==> src/rtl/serial_subtractor_pkg.sv <==
// Shared definitions for the serial arithmetic blocks (subtractor today,
// serial adder/multiplier later). State encodings are plain 2-bit constants
// so older blocks that compare against raw values keep working.
package serial_subtractor_pkg;

    typedef logic [1:0] state_t;

    localparam state_t ST_IDLE  = 2'd0;
    localparam state_t ST_SHIFT = 2'd1;
    localparam state_t ST_DONE  = 2'd2;

endpackage

==> src/rtl/serial_subtractor_half_subtractor.sv <==
// Combinational half subtractor: diff = a - b on single bits, borrow set
// when a 0 has to lend to a 1.
module half_subtractor (
    input  logic a,
    input  logic b,
    output logic diff,
    output logic borrow
);

    assign diff   = a ^ b;
    assign borrow = ~a & b;

endmodule

==> src/rtl/serial_subtractor.sv <==
// Bit-serial subtractor: diff = a - b, one bit per clock, LSB first.
// Operands are latched on the accepting edge, the borrow is carried in a
// register between bits, and the result is published with a one-cycle done.
module serial_subtractor
    import serial_subtractor_pkg::*;
#(
    parameter int WIDTH = 4
) (
    input  logic             clk,
    input  logic             rst,
    input  logic             start,
    input  logic [WIDTH-1:0] a,
    input  logic [WIDTH-1:0] b,
    output logic             busy,
    output logic             done,
    output logic [WIDTH-1:0] diff,
    output logic             borrow_out
);

    localparam int              CNT_W    = $clog2(WIDTH + 1);
    localparam logic [CNT_W-1:0] LAST_CNT = CNT_W'(WIDTH - 1);

    state_t           state_q, state_d;
    logic [WIDTH-1:0] a_q, a_d;
    logic [WIDTH-1:0] b_q, b_d;
    logic [WIDTH-1:0] res_q, res_d;
    logic [WIDTH-1:0] diff_q, diff_d;
    logic [CNT_W-1:0] cnt_q, cnt_d;
    logic             br_q, br_d;
    logic             borrow_q, borrow_d;
    logic             busy_q, busy_d;
    logic             done_q, done_d;

    // Full-subtract of the current LSBs: two half subtractors, borrows ORed.
    logic hs0_diff, hs0_borrow;
    logic bit_diff, hs1_borrow;
    logic bit_borrow;

    half_subtractor u_hs0 (
        .a      (a_q[0]),
        .b      (b_q[0]),
        .diff   (hs0_diff),
        .borrow (hs0_borrow)
    );

    half_subtractor u_hs1 (
        .a      (hs0_diff),
        .b      (br_q),
        .diff   (bit_diff),
        .borrow (hs1_borrow)
    );

    assign bit_borrow = hs0_borrow | hs1_borrow;

    // Result register shifted right with the new difference bit entering at the MSB.
    logic [WIDTH-1:0] res_shift;
    always_comb begin
        res_shift            = res_q >> 1;
        res_shift[WIDTH-1]   = bit_diff;
    end

    // Next-state logic for the FSM, counter, operand and result registers.
    always_comb begin
        state_d  = state_q;
        a_d      = a_q;
        b_d      = b_q;
        res_d    = res_q;
        diff_d   = diff_q;
        cnt_d    = cnt_q;
        br_d     = br_q;
        borrow_d = borrow_q;
        busy_d   = 1'b0;
        done_d   = 1'b0;
        case (state_q)
            ST_IDLE: begin
                if (start) begin
                    a_d     = a;
                    b_d     = b;
                    res_d   = '0;
                    cnt_d   = '0;
                    br_d    = 1'b0;
                    busy_d  = 1'b1;
                    state_d = ST_SHIFT;
                end
            end
            ST_SHIFT: begin
                a_d   = a_q >> 1;
                b_d   = b_q >> 1;
                res_d = res_shift;
                br_d  = bit_borrow;
                cnt_d = cnt_q + CNT_W'(1);
                if (cnt_q == LAST_CNT) begin
                    // Last bit: publish the completed word together with the final borrow.
                    diff_d   = res_shift;
                    borrow_d = bit_borrow;
                    done_d   = 1'b1;
                    state_d  = ST_DONE;
                end else begin
                    busy_d = 1'b1;
                end
            end
            ST_DONE: begin
                state_d = ST_IDLE;
            end
            default: begin
                state_d = ST_IDLE;
            end
        endcase
    end

    // State registers; reset clears everything, aborting any operation in flight.
    always_ff @(posedge clk) begin
        if (rst) begin
            state_q  <= ST_IDLE;
            a_q      <= '0;
            b_q      <= '0;
            res_q    <= '0;
            diff_q   <= '0;
            cnt_q    <= '0;
            br_q     <= 1'b0;
            borrow_q <= 1'b0;
            busy_q   <= 1'b0;
            done_q   <= 1'b0;
        end else begin
            state_q  <= state_d;
            a_q      <= a_d;
            b_q      <= b_d;
            res_q    <= res_d;
            diff_q   <= diff_d;
            cnt_q    <= cnt_d;
            br_q     <= br_d;
            borrow_q <= borrow_d;
            busy_q   <= busy_d;
            done_q   <= done_d;
        end
    end

    assign busy       = busy_q;
    assign done       = done_q;
    assign diff       = diff_q;
    assign borrow_out = borrow_q;

endmodule

==> config.mk <==
export PLATFORM = ihp-sg13g2
export DESIGN_NAME = serial_subtractor
export DESIGN_NICKNAME = d
export VERILOG_FILES = /design/src/rtl/serial_subtractor_pkg.sv /design/src/rtl/serial_subtractor_half_subtractor.sv /design/src/rtl/serial_subtractor.sv
export SDC_FILE = /design/constraint.sdc
export NUM_CORES = 1
export LEC_CHECK = 0
export ABC_AREA = 1
export BUFFER_PORTS_ARGS = -buffer_cell sg13g2_buf_2
export CAP_MARGIN = 20
export CORE_AREA = 30 30 95 98
export DETAILED_ROUTE_END_ITERATION = 16
export DIE_AREA = 0 0 125 128
export PLACE_DENSITY = 0.71
export SLEW_MARGIN = 20
export SYNTH_ARGS = -nofsm -noshare
export SYNTH_HDL_FRONTEND = slang
export SYNTH_SLANG_ARGS = --single-unit
==> constraint.sdc <==
create_clock -name clk -period 1 [get_ports clk]
set_input_delay 0.2 -clock clk [delete_from_list [all_inputs] [get_ports clk]]
set_output_delay 0.2 -clock clk [all_outputs]
set_load 0.01 [all_outputs]
== After elaboration in Yosys (flattened, before gate mapping) ==
Cells that the tools add are included.

* Add/sub/neg operators: 1
* Multipliers: 0
* Div/mod/pow operators: 0
* Magnitude comparators: 0
* Eq/ne operators: 4
* Shifts and indexed selects: 0
* Mux-type cells: 17
* Bitwise operators: 8
* Reduce and logical (&&, ||, !) cells: 6

{| class="wikitable"
|+ Operator list
! kind !! count
|-
| $pmux 4 s2 || 3
|-
| $mux 4 || 3
|-
| $pmux 3 s2 || 1
|-
| $reduce_and 2->1 || 3
|-
| $mux 1 || 4
|-
| $mux 2 || 2
|-
| $ne 2x2->1 const B || 2
|-
| $pmux 1 s2 || 2
|-
| $pmux 2 s2 || 1
|-
| $add 3x1->3 const B || 1
|-
| $eq 3x2->1 const B || 1
|-
| $mux 3 || 1
|-
| $not 1->1 || 3
|-
| $and 1x1->1 || 2
|-
| $eq 2x1->1 const B || 1
|-
| $logic_not 2->1 || 1
|-
| $reduce_bool 2->1 || 1
|-
| $reduce_or 2->1 || 1
|-
| $xor 1x1->1 || 2
|-
| $or 1x1->1 || 1
|}

* Register bits: 25
* Bits in latches: 0
* Bits in writable memories: 0
* Memory bits (read-only): 0
* Input port bits: 11
* Output and inout bits: 7
* Memories: 0

== Longest topological paths before layout ==
Gate-level depths: netlist of run 1.

* Depth after elaboration: 5
* Mapped depth: 7
* Gate-level depth less buffers: 6

== Modules after synthesis ==
From an unflattened synthesis of run 1, not the netlist that was laid out.

* Cell total of the unflattened synthesis: 144
* Area total of the unflattened synthesis: 2170.0 µm²

{| class="wikitable"
|+ By module, submodules not included
! module !! times used !! cells an instance !! area each (µm²)
|-
| serial_subtractor || 1 || 140 || 2122.8
|-
| half_subtractor || 2 || 2 || 23.6
|}

== Worst setup path before layout of run 1 ==
OpenSTA, ideal clock, no wires.

* Path type: register to register
* Start: register state_q[0]
* End: register borrow_q (netlist: borrow_out)
* Data arrival time: 652 ps
* Required time: 876 ps
* Path slack: 224 ps
* Stages on the path, launching flop included: 5
* Period minus slack after synthesis: 776 ps
* Cell sequence: dfrbpq_1 nand2_2 nor3_2 o21ai_1 a21oi_1

* Word-level cells in the longest chain between the ends: 2

{| class="wikitable"
|+ RTL lines
! item !! line !! RTL
|-
| start: declaration || serial_subtractor.sv:23 || <nowiki>state_t state_q, state_d;</nowiki>
|-
| start signal: assignment || serial_subtractor.sv:125 || <nowiki>state_q <= state_d;</nowiki>
|-
| $eq 2x1->1 || serial_subtractor.sv:74 || <nowiki>case (state_q)</nowiki>
|-
| $reduce_and 2->1 (no source line) || -- ||
|-
| end signal: assignment || serial_subtractor.sv:132 || <nowiki>borrow_q <= borrow_d;</nowiki>
|-
| end: declaration || serial_subtractor.sv:30 || <nowiki>logic borrow_q, borrow_d;</nowiki>
|}

Every way passes these cells.
A chain may end at the register's enable or synchronous reset.

== Worst setup path after layout of run 1 ==
* Start: register state_q[0]
* End: register b_q[3]

* Word-level cells in the longest chain between the ends: 3
* Elaborated cells on any way between the ends: 6
* Those cells by class: 2 x eq/ne; 1 x mux; 3 x reduce/logical

{| class="wikitable"
|+ RTL lines
! item !! line !! RTL
|-
| $eq 2x1->1 / $logic_not 2->1 (equally long branches) || serial_subtractor.sv:74 ||
|-
| $reduce_bool 2->1 (no source line) / $ne 2x2->1 (equally long branches) || -- ||
|-
| $reduce_and 2->1 (no source line) || -- ||
|-
| end signal: assignment || serial_subtractor.sv:116 || <nowiki>b_q <= '0;</nowiki>
|-
| end signal: assignment || serial_subtractor.sv:127 || <nowiki>b_q <= b_d;</nowiki>
|-
| end: declaration || serial_subtractor.sv:25 || <nowiki>logic [WIDTH-1:0] b_q, b_d;</nowiki>
|}

Parallel ways exist; a longest one is shown, timed or not.

==> impl_metrics.csv, run 1 <==
group,metric,value,unit
synthesis,syn_area,1980,um^2
sta,slew-limit-headroom,90.3,%
placed_design,io_buffers,17,
global_route,grt_max_degree,9,
synthesis,synth_area_leader_cell,"dfrbpq_1",
critical_path,timing.rr.end,"b_q[3]$_SDFFE_PP0P_",
synthesis,avgSynthCellArea,16.8,um^2
critical_path,crit_path_end_kind,"flip-flop",
floorplan,initial_core_util,48.0,%
final_layout,insertedDiodeCount,0,
critical_path,critPathCapture,"b_q[3]$_SDFFE_PP0P_",
synthesis,synth_area_leaders,"dfrbpq_1 (59%), a21oi_1 (7.3%), o21ai_1 (5.9%), nand2_1 (5.9%), nor2_1 (3.7%)",
final_layout,drive_above_1_share,20.2,%
detailed_routing,detail-route-antenna-nets,0,
clock_network,max-clock-path-buffers,2,
critical_path,worstSetupPathType,"reg2reg",
final_layout,multi_input_area,693,um^2
power,p_int,1480,uW
placed_design,place.gp.congestion,0.499,
critical_path,rrSetupSlack,80,ps
sta,fin_crit_sh,91.8,%
sta,drv_slew,0,
outcome,status,"completed",
synthesis,seq_area_frac_synth,59.2,%
sta,drv_fanout,0,
critical_path,required,1080,ps
critical_path,critPathArrivalTime,990,ps
floorplan,ios,18,
detailed_routing,drcViolationCount,0,
detailed_routing,wl_per_cell,19.7,um
synthesis,ys_ff_latch,24,
power,p_sw,278,uW
final_layout,final.fill_count,235,
clock_network,cts_max_level,2,
critical_path,cp_max_fo,8,
sta,fin_skew,6.47,ps
sta,setup_tns,0,ps
detailed_routing,via_count,882,
placed_design,dp.final_hpwl,2700,um
critical_path,r2r_cells,5,
min_path,hold_class,"in2reg",
global_route,grt_pass1_wl,5390,um
synthesis,yosysWarnings,1,
sta,setup_viol,0,
synthesis,netlist.area_leader.share,59.2,%
floorplan,taps,0,
floorplan,fp.coreArea,4130,um^2
critical_path,cp-startpoint,"state_q[0]$_SDFFE_PP0P_",
final_layout,nNetsFinal,181,
clock_network,cts_root_buffer,"buf_2",
floorplan,die-area,16000,um^2
global_route,antenna_found_initial,0,
clock_network,cts-hold-fix-buffers,0,
detailed_routing,via_per_inst,5.25,
power,vdd_ir_drop_max,8.38,mV
power,switching_share,15.8,%
power,comb_power_share,7.0,%
detailed_routing,dr.pass1.iters,4,
job,drv_cap,0,
floorplan,die_w,125,um
global_route,grt-ovfl-total,0,
floorplan,die_h,128,um
sta,rsz0062_at_grt,"false",
global_route,grt_pass1_vias,897,
clock_network,cts_tree,"done",
floorplan,rows,17,
sta,worstMarginPinSlew,242,ps
detailed_routing,drt_wl_total,3310,um
detailed_routing,initialDrtViolationCount,55,
sta,min_period,918,ps
critical_path,worstSetupStartpointType,"flip-flop",
clock_network,clk_pin_slew,70,ps
power,seqPwrFrac,76.7,%
global_route,grtUsageTotal,3.12,%
power,power.density,738,nW/um^2
final_layout,seqCellArea,1180,um^2
synthesis,synthCells,118,
clock_network,cts_buffers,5,
clock_network,clock_latency,200,ps
sta,fmax,1.09,GHz
critical_path,rr_startpoint,"state_q[0]$_SDFFE_PP0P_",
final_layout,area_growth,20.1,%
sta,hold_violations,0,
clock_network,clkSinkCount,24,
power,p_clk_share,16.3,%
min_path,whs_path_depth,2,
power,p_leak,0.116,uW
power,power,1760,uW
synthesis,yosysUniqueCellTypes,19,
synthesized netlist by cell type:
library cell / instances
nor2_2: 2
buf_2: 1
inv_1: 9
dfrbpq_1: 24
nand2_1: 16
inv_4: 2
nor2_1: 10
buf_4: 1
tiehi: 1
buf_1: 1
a22oi_1: 6
nor3_2: 2
nand3_1: 4
a21oi_1: 16
inv_2: 1
nor2b_1: 1
nand2_2: 2
nand2b_1: 6
o21ai_1: 13
layout make-up:
| type | instances | area share [%] |
|---|---|---|
| inverter | 12 | 3.27 |
| multi-input combinational | 78 | 29.1 |
| sequential | 24 | 49.4 |
| clock buffer | 5 | 1.90 |
| timing repair buffer | 25 | 9.06 |
| tie | 24 | 7.31 |
flip-flops by register name, indices dropped and copies added (netlist names):
signal      count
busy            1
state_q         2
done            1
br_q            1
diff            4
b_q             4
cnt_q           3
res_q           3
a_q             4
borrow_out      1
routing by layer:
metal   wire [um]  global-route usage, %  part of all wire (%)  vias up
Metal5          0                      0                     0        -
Metal2       1830                   7.81                    55      371
Metal3       1390                   5.02                    42       23
Metal1          -                      -                     -      488
Metal4         92                      0                   2.8        0
timing repair:
action | CTS | global route
gates resized for setup | 0 | 1
setup buffers | 0 | 1
setup endpoints to repair | 0 | 2
hold endpoints to repair | 0 | 0
power groups by stage:
stage | combinational (uW) | sequential, uW | clock, uW
2_1_floorplan | 82.2 | 1370 | 0
3_3_place_gp | 117 | 1370 | 0
3_5_place_dp | 121 | 1370 | 0
4_1_cts | 121 | 1350 | 305
5_1_grt | 141 | 1350 | 333
6_report | 124 | 1350 | 286
cells in the final DEF, fill, tap and decap left out:
cell type / Yosys / final
inv_4: 2 / 2
buf_1: 1 / 6
nand3_1: 4 / 4
dfrbpq_1: 24 / 23
dfrbpq_2: 0 / 1
nor3_2: 2 / 2
inv_2: 1 / 1
nor2_2: 2 / 2
a22oi_1: 6 / 6
nor2b_1: 1 / 1
nand2b_1: 6 / 6
nand2_1: 16 / 16
buf_2: 1 / 24
a21oi_1: 16 / 16
inv_1: 9 / 9
nor2_1: 10 / 10
o21ai_1: 13 / 13
nand2_2: 2 / 2
tiehi: 1 / 24
how the worst min path moves through the flow:
stage | start | to | slack, ps
after global routing | rst | res_q[1]$_SDFFE_PP0P_ | 130
final | rst | res_q[3]$_SDFFE_PP0P_ | 160
after detailed placement | diff[0]$_SDFFE_PP0P_ | diff[0]$_SDFFE_PP0P_ | 280
after CTS | rst | res_q[1]$_SDFFE_PP0P_ | 150
after global placement | cnt_q[1]$_SDFFE_PP0P_ | cnt_q[1]$_SDFFE_PP0P_ | 280
after floorplan | rst | done$_SDFF_PP0_ | 260
metrics by stage:
step                      utilization [%]  setup slack, ps  cells  hold slack, ps  instance area (um^2)
after floorplan                         -              224    141             257                  2150
after global placement               56.4             76.4    162             278                  2330
after detailed placement             56.4             57.3    162             280                  2330
after CTS                            57.5             33.9    167             147                  2380
after global routing                 57.7             23.8    168             132                  2380
final                                57.7             82.0    168             155                  2380
worst max-delay path, stage by stage, from the launching register on:
cell	delay, ps
dfrbpq_2	230
o21ai_1	180
buf_2	170
buf_1	90
a22oi_1	50
nor2_1	70
cells by family after synthesis:
group | after synthesis | share of synthesized area [%]
buffers and inverters | 15 | 5.49
other | 1 | 0.366
flip-flops | 24 | 59.2
AND/OR/NAND/NOR | 43 | 18.4
AO/OA/AOI/OAI | 35 | 16.5
Note: power is estimated with default switching activity, not from simulation.
==> inputs of run 2 (changes only) <==
- CELL_PAD_IN_SITES_DETAIL_PLACEMENT: default -> 2
- CELL_PAD_IN_SITES_GLOBAL_PLACEMENT: default -> 2
- CORE_AREA: 30 30 95 98 -> 20 20 95 98
- DIE_AREA: 0 0 125 128 -> 0 0 115 118
- PLACE_DENSITY: 0.71 -> default
- PLACE_DENSITY_LB_ADDON: default -> 0.1
==> run 2 against run 1 <==
- hold slack better by 7.7 ps
- sequential share of layout area down 1.4 points
- critical path depth unchanged
- combinational power up 6%
- fmax up 5.4%
==> impl_metrics.csv, run 2 (same netlist as run 1, synthesis figures left out) <==
group,metric,value,unit
outcome,status,"completed",
critical_path,cp-startpoint,"state_q[0]$_SDFFE_PP0P_",
critical_path,cp.depth,5,
global_route,grt_max_degree,9,
critical_path,cp_max_fo,7,
min_path,hold_class,"in2reg",
sta,fin_crit_sh,87.1,%
clock_network,clk_pin_slew,40,ps
critical_path,required,1070,ps
clock_network,max-clock-path-buffers,2,
floorplan,die_w,115,um
sta,slew-limit-headroom,89.5,%
final_layout,nNetsFinal,184,
detailed_routing,wl_per_cell,22.6,um
placed_design,dp.cells,165,
floorplan,fp.coreArea,5340,um^2
critical_path,crit_family,"simple AND/OR/NAND/NOR gates",
power,p_leak,0.184,uW
floorplan,initial_core_util,37.1,%
sta,fmax,1.15,GHz
final_layout,instances_no_fill,171,
sta,rsz0062_at_grt,"false",
placed_design,place.gp.congestion,0.481,
job,drv_cap,0,
final_layout,drive_above_1_share,21.1,%
floorplan,ios,18,
power,power.density,768,nW/um^2
sta,worstMarginPinSlew,262,ps
floorplan,taps,0,
clock_network,cts_max_level,2,
critical_path,path_cells,"nand2_2 > nor3_2 > buf_8 > o21ai_1 > a21oi_1",
critical_path,crit_path_end_kind,"flip-flop",
clock_network,clock_latency,200,ps
final_layout,insertedDiodeCount,0,
floorplan,rows,19,
global_route,grt_pass1_vias,1022,
critical_path,timing.rr.end,"borrow_out$_SDFFE_PP0P_",
sta,setup_viol,0,
sta,min_period,871,ps
placed_design,io_buffers,17,
detailed_routing,dr.pass1.iters,3,
detailed_routing,initialDrtViolationCount,27,
clock_network,clkSinkCount,24,
sta,drv_slew,0,
critical_path,rr_startpoint,"state_q[0]$_SDFFE_PP0P_",
sta,setup_tns,0,ps
global_route,grt-ovfl-total,0,
global_route,grt_pass1_wl,6270,um
critical_path,r2r_cells,5,
detailed_routing,via_per_inst,5.23,
clock_network,cts_buffers,5,
clock_network,cts_root_buffer,"buf_4",
detailed_routing,drt_wl_total,3860,um
global_route,grtUsageTotal,4.28,%
final_layout,most-common-layout-cells,"dfrbpq_1 (24), tiehi (24), buf_2 (21)",
sta,drv_fanout,0,
global_route,antenna_found_initial,0,
power,vdd_ir_drop_max,5.40,mV
floorplan,die_h,118,um
floorplan,die-area,13600,um^2
detailed_routing,via_count,895,
critical_path,critPathArrivalTime,940,ps
detailed_routing,drcViolationCount,0,
final_layout,area_growth,23.5,%
critical_path,critPathMaxStageDelay,240,ps
critical_path,worstSetupStartpointType,"flip-flop",
clock_network,cts_tree,"done",
sta,hold_violations,0,
critical_path,path_buf_inv,1,
critical_path,critPathSlowestCell,"dfrbpq_1",
critical_path,rrSetupSlack,130,ps
critical_path,worstSetupPathType,"reg2reg",
placed_design,dp.final_hpwl,3070,um
power,power,1880,uW
detailed_routing,detail-route-antenna-nets,0,
critical_path,critPathCapture,"borrow_out$_SDFFE_PP0P_",
sta,fin_skew,3.88,ps
[run 2: power breakdown]
part / internal (uW) / total (uW) / switching (uW)
Sequential: 1340 / 1360 / 18.1
Clock: 185 / 392 / 208
Combinational: 50.8 / 132 / 81.6
[run 2: worst min-delay path by stage]
stage                                  endpoint  slack [ps]                  start  depth (start not counted)
final                       b_q[3]$_SDFFE_PP0P_         160                    rst                          2
after global routing        b_q[3]$_SDFFE_PP0P_         150                    rst                          2
after CTS                   b_q[3]$_SDFFE_PP0P_         160                    rst                          2
after detailed placement  cnt_q[1]$_SDFFE_PP0P_         280  cnt_q[1]$_SDFFE_PP0P_                          2
after global placement    cnt_q[1]$_SDFFE_PP0P_         280  cnt_q[1]$_SDFFE_PP0P_                          2
after floorplan                 done$_SDFF_PP0_         260                    rst                          1
[run 2: through the flow]
stage | setup slack, ps | cell area [um^2] | util (%) | hold WS, ps
4_1_cts | 9.88 | 2440 | 45.7 | 160
6_report | 129 | 2450 | 45.9 | 163
5_1_grt | 45.3 | 2450 | 45.9 | 153
3_3_place_gp | 34.9 | 2370 | 44.3 | 277
3_5_place_dp | 4.94 | 2370 | 44.3 | 281
2_1_floorplan | 224 | 2150 | - | 257
[run 2: final cells by class]
class                           instances  area [um^2]
Multi-Input combinational cell         78          693
Fill cell                             374         2890
Clock buffer                            5         72.6
Inverter                               12         78.0
Sequential cell                        24         1180
Tie cell                               24          174
Timing Repair Buffer                   28          258
[run 2: worst reg2reg max path: cells and delay by family (launching register included)]
family | cells | stage delay, ps
AND/OR/NAND/NOR | 2 | 260
flip-flops | 1 | 240
AO/OA/AOI/OAI | 2 | 140
buffers and inverters | 1 | 110
[run 2: routing by layer]
layer / track usage [%] / share of wire, % / vias to the layer above / wire length, um
Metal5: 0 / 0 / - / 0
Metal4: 0 / 0.23 / 0 / 9
Metal3: 6.58 / 42 / 4 / 1610
Metal2: 11.0 / 58 / 396 / 2250
Metal1: - / - / 495 / -
[run 2: repair_timing]
| item | in CTS | in global routing |
|---|---|---|
| setup buffers | 0 | 1 |
| resized for setup | 0 | 1 |
| hold buffers | 0 | 0 |
| setup endpoints to repair | 0 | 9 |
==> inputs of run 3 (changes only) <==
- CORE_AREA: 20 20 95 98 -> 20 20 99 102
- DIE_AREA: 0 0 115 118 -> 0 0 119 122
- clock period: 1 -> 0.8 ns (I/O delays scaled with it)
==> run 3 against run 2 <==
- the flow now finishes with violations (negative setup slack)
- first-iteration DRC count increased by 15%
- via count increased by 8.3%
- non-clock buffer count increased by 22
- largest cell class unchanged
==> impl_metrics.csv, run 3 (same netlist as run 1, synthesis figures left out) <==
group,metric,value,unit
sta,drv_slew,0,
final_layout,stdcell_area,2790,um^2
placed_design,io_buffers,17,
final_layout,drive_above_1_share,32.1,%
power,p_int,2030,uW
final_layout,area_growth,40.6,%
global_route,grtUsageTotal,4.14,%
floorplan,ios,18,
sta,fmax,1.22,GHz
clock_network,cts_max_level,2,
sta,drv_fanout,0,
detailed_routing,via_count,969,
clock_network,cts-hold-fix-buffers,0,
sta,hold_violations,0,
global_route,grt_pass1_wl,6530,um
detailed_routing,detail-route-antenna-nets,0,
sta,setup_viol,6,
floorplan,rows,20,
floorplan,die_w,119,um
clock_network,max-clock-path-buffers,2,
min_path,hold_class,"in2reg",
placed_design,place.gp.congestion,0.475,
power,switching_share,17.1,%
sta,finalWorstSetupSlack,-18.8,ps
sta,fin_crit_sh,102,%
global_route,grt-ovfl-total,0,
clock_network,clock_latency,200,ps
critical_path,cp_max_fo,8,
critical_path,worstSetupStartpointType,"flip-flop",
power,seqPwrFrac,69.5,%
final_layout,most-common-layout-cells,"tiehi (24), buf_1 (22), buf_2 (19)",
power,p_leak,0.206,uW
clock_network,cts_tree,"done",
sta,rsz0062_at_grt,"true",
clock_network,clk_pin_slew,50,ps
global_route,grt_pass1_vias,1054,
job,drv_cap,0,
detailed_routing,wl_metal3,1730,um
detailed_routing,dr.pass1.iters,4,
detailed_routing,via_per_inst,5.02,
outcome,status,"finished with violations",
power,comb_power_share,10.1,%
detailed_routing,drt-metal2-wl,2540,um
detailed_routing,drt_wl_total,4300,um
sta,worstMarginPinSlew,185,ps
floorplan,taps,0,
power,vdd_ir_drop_max,3.55,mV
power,power.density,877,nW/um^2
critical_path,required,880,ps
sta,setup_tns,-56.2,ps
critical_path,rr_startpoint,"state_q[0]$_SDFFE_PP0P_",
floorplan,fp.coreArea,5950,um^2
final_layout,layout_commonest_cell,"tiehi",
sta,fin_skew,4.89,ps
critical_path,critPathArrivalTime,900,ps
final_layout,insertedDiodeCount,0,
outcome,violations,"negative setup slack",
global_route,grt_max_degree,9,
sta,slew-limit-headroom,92.6,%
clock_network,cts_root_buffer,"buf_4",
power,p_sw,418,uW
detailed_routing,wl_per_cell,22.3,um
critical_path,cp-startpoint,"state_q[0]$_SDFFE_PP0P_",
critical_path,worstSetupPathType,"reg2reg",
detailed_routing,drcViolationCount,0,
clock_network,clkSinkCount,24,
power,p_clk_share,20.4,%
detailed_routing,wl_metal4,21,um
detailed_routing,initialDrtViolationCount,31,
clock_network,cts_buffers,5,
final_layout,nNetsFinal,206,
critical_path,crit_path_end_kind,"flip-flop",
global_route,antenna_found_initial,0,
placed_design,place_area,2470,um^2
sta,min_period,819,ps
min_path,min_from,"rst",
floorplan,die-area,14500,um^2
placed_design,dp.final_hpwl,3210,um
floorplan,initial_core_util,33.4,%
floorplan,die_h,122,um
placed_design,preCtsSetupSlack,-47.1,ps
## run 3: cell types whose count changed in the layout (fill, tap and decap cells not counted), sizes merged
| cell | before | now |
|---|---|---|
| buf | 33 | 55 |
## run 3: cell type report
class / count / area [um^2]
timing repair buffer: 50 / 526
sequential: 24 / 1190
tie: 24 / 174
multi-input combinational: 78 / 748
inverter: 12 / 83.5
clock buffer: 5 / 72.6
fill: 399 / 3160
## run 3: critical path, stage by stage (launching register included)
cell      delay [ps]
dfrbpq_2         200
o21ai_1          100
buf_2            130
inv_4             50
buf_1             70
o21ai_1          100
a21oi_1           50
## run 3: timing repair
| item | 4_1_cts | 5_1_grt |
|---|---|---|
| endpoints found under the setup margin | 15 | 19 |
| pin swaps | 2 | 11 |
| resized for setup | 4 | 23 |
| setup buffers | 5 | 12 |
## run 3: path summary, 6_finish.rpt
path	cells after the start	slack, ps	end
setup / recovery	6	-20	b_q[1]$_SDFFE_PP0P_
hold / removal	2	130	state_q[1]$_SDFFE_PP0P_
setup reg to reg	6	-20	b_q[1]$_SDFFE_PP0P_
hold reg to reg	2	300	diff[0]$_SDFFE_PP0P_
## run 3: through the flow
| stage | std cells | power, uW | hold WS (ps) | utilization [%] |
|---|---|---|---|---|
| floorplan | 141 | 1810 | 217 | - |
| global placement | 171 | 1900 | 279 | 41.6 |
| detailed placement | 171 | 1910 | 290 | 41.6 |
| CTS | 181 | 2410 | 126 | 43.7 |
| global route | 193 | 2530 | 118 | 46.9 |
| finish | 193 | 2450 | 125 | 46.9 |
## run 3: power by group through the flow
stage                     combinational, uW  clock, uW  sequential (uW)
after floorplan                         103          0             1710
after global placement                  187          0             1710
after detailed placement                190          0             1720
after CTS                               199        510             1700
after global routing                    275        558             1700
final                                   248        499             1700
## run 3: routing by layer
metal   part of all wire (%)  global-route usage [%]
Metal3                    40                    6.16
Metal2                    59                    11.1
Metal5                     0                       0
Metal4                  0.49                       0
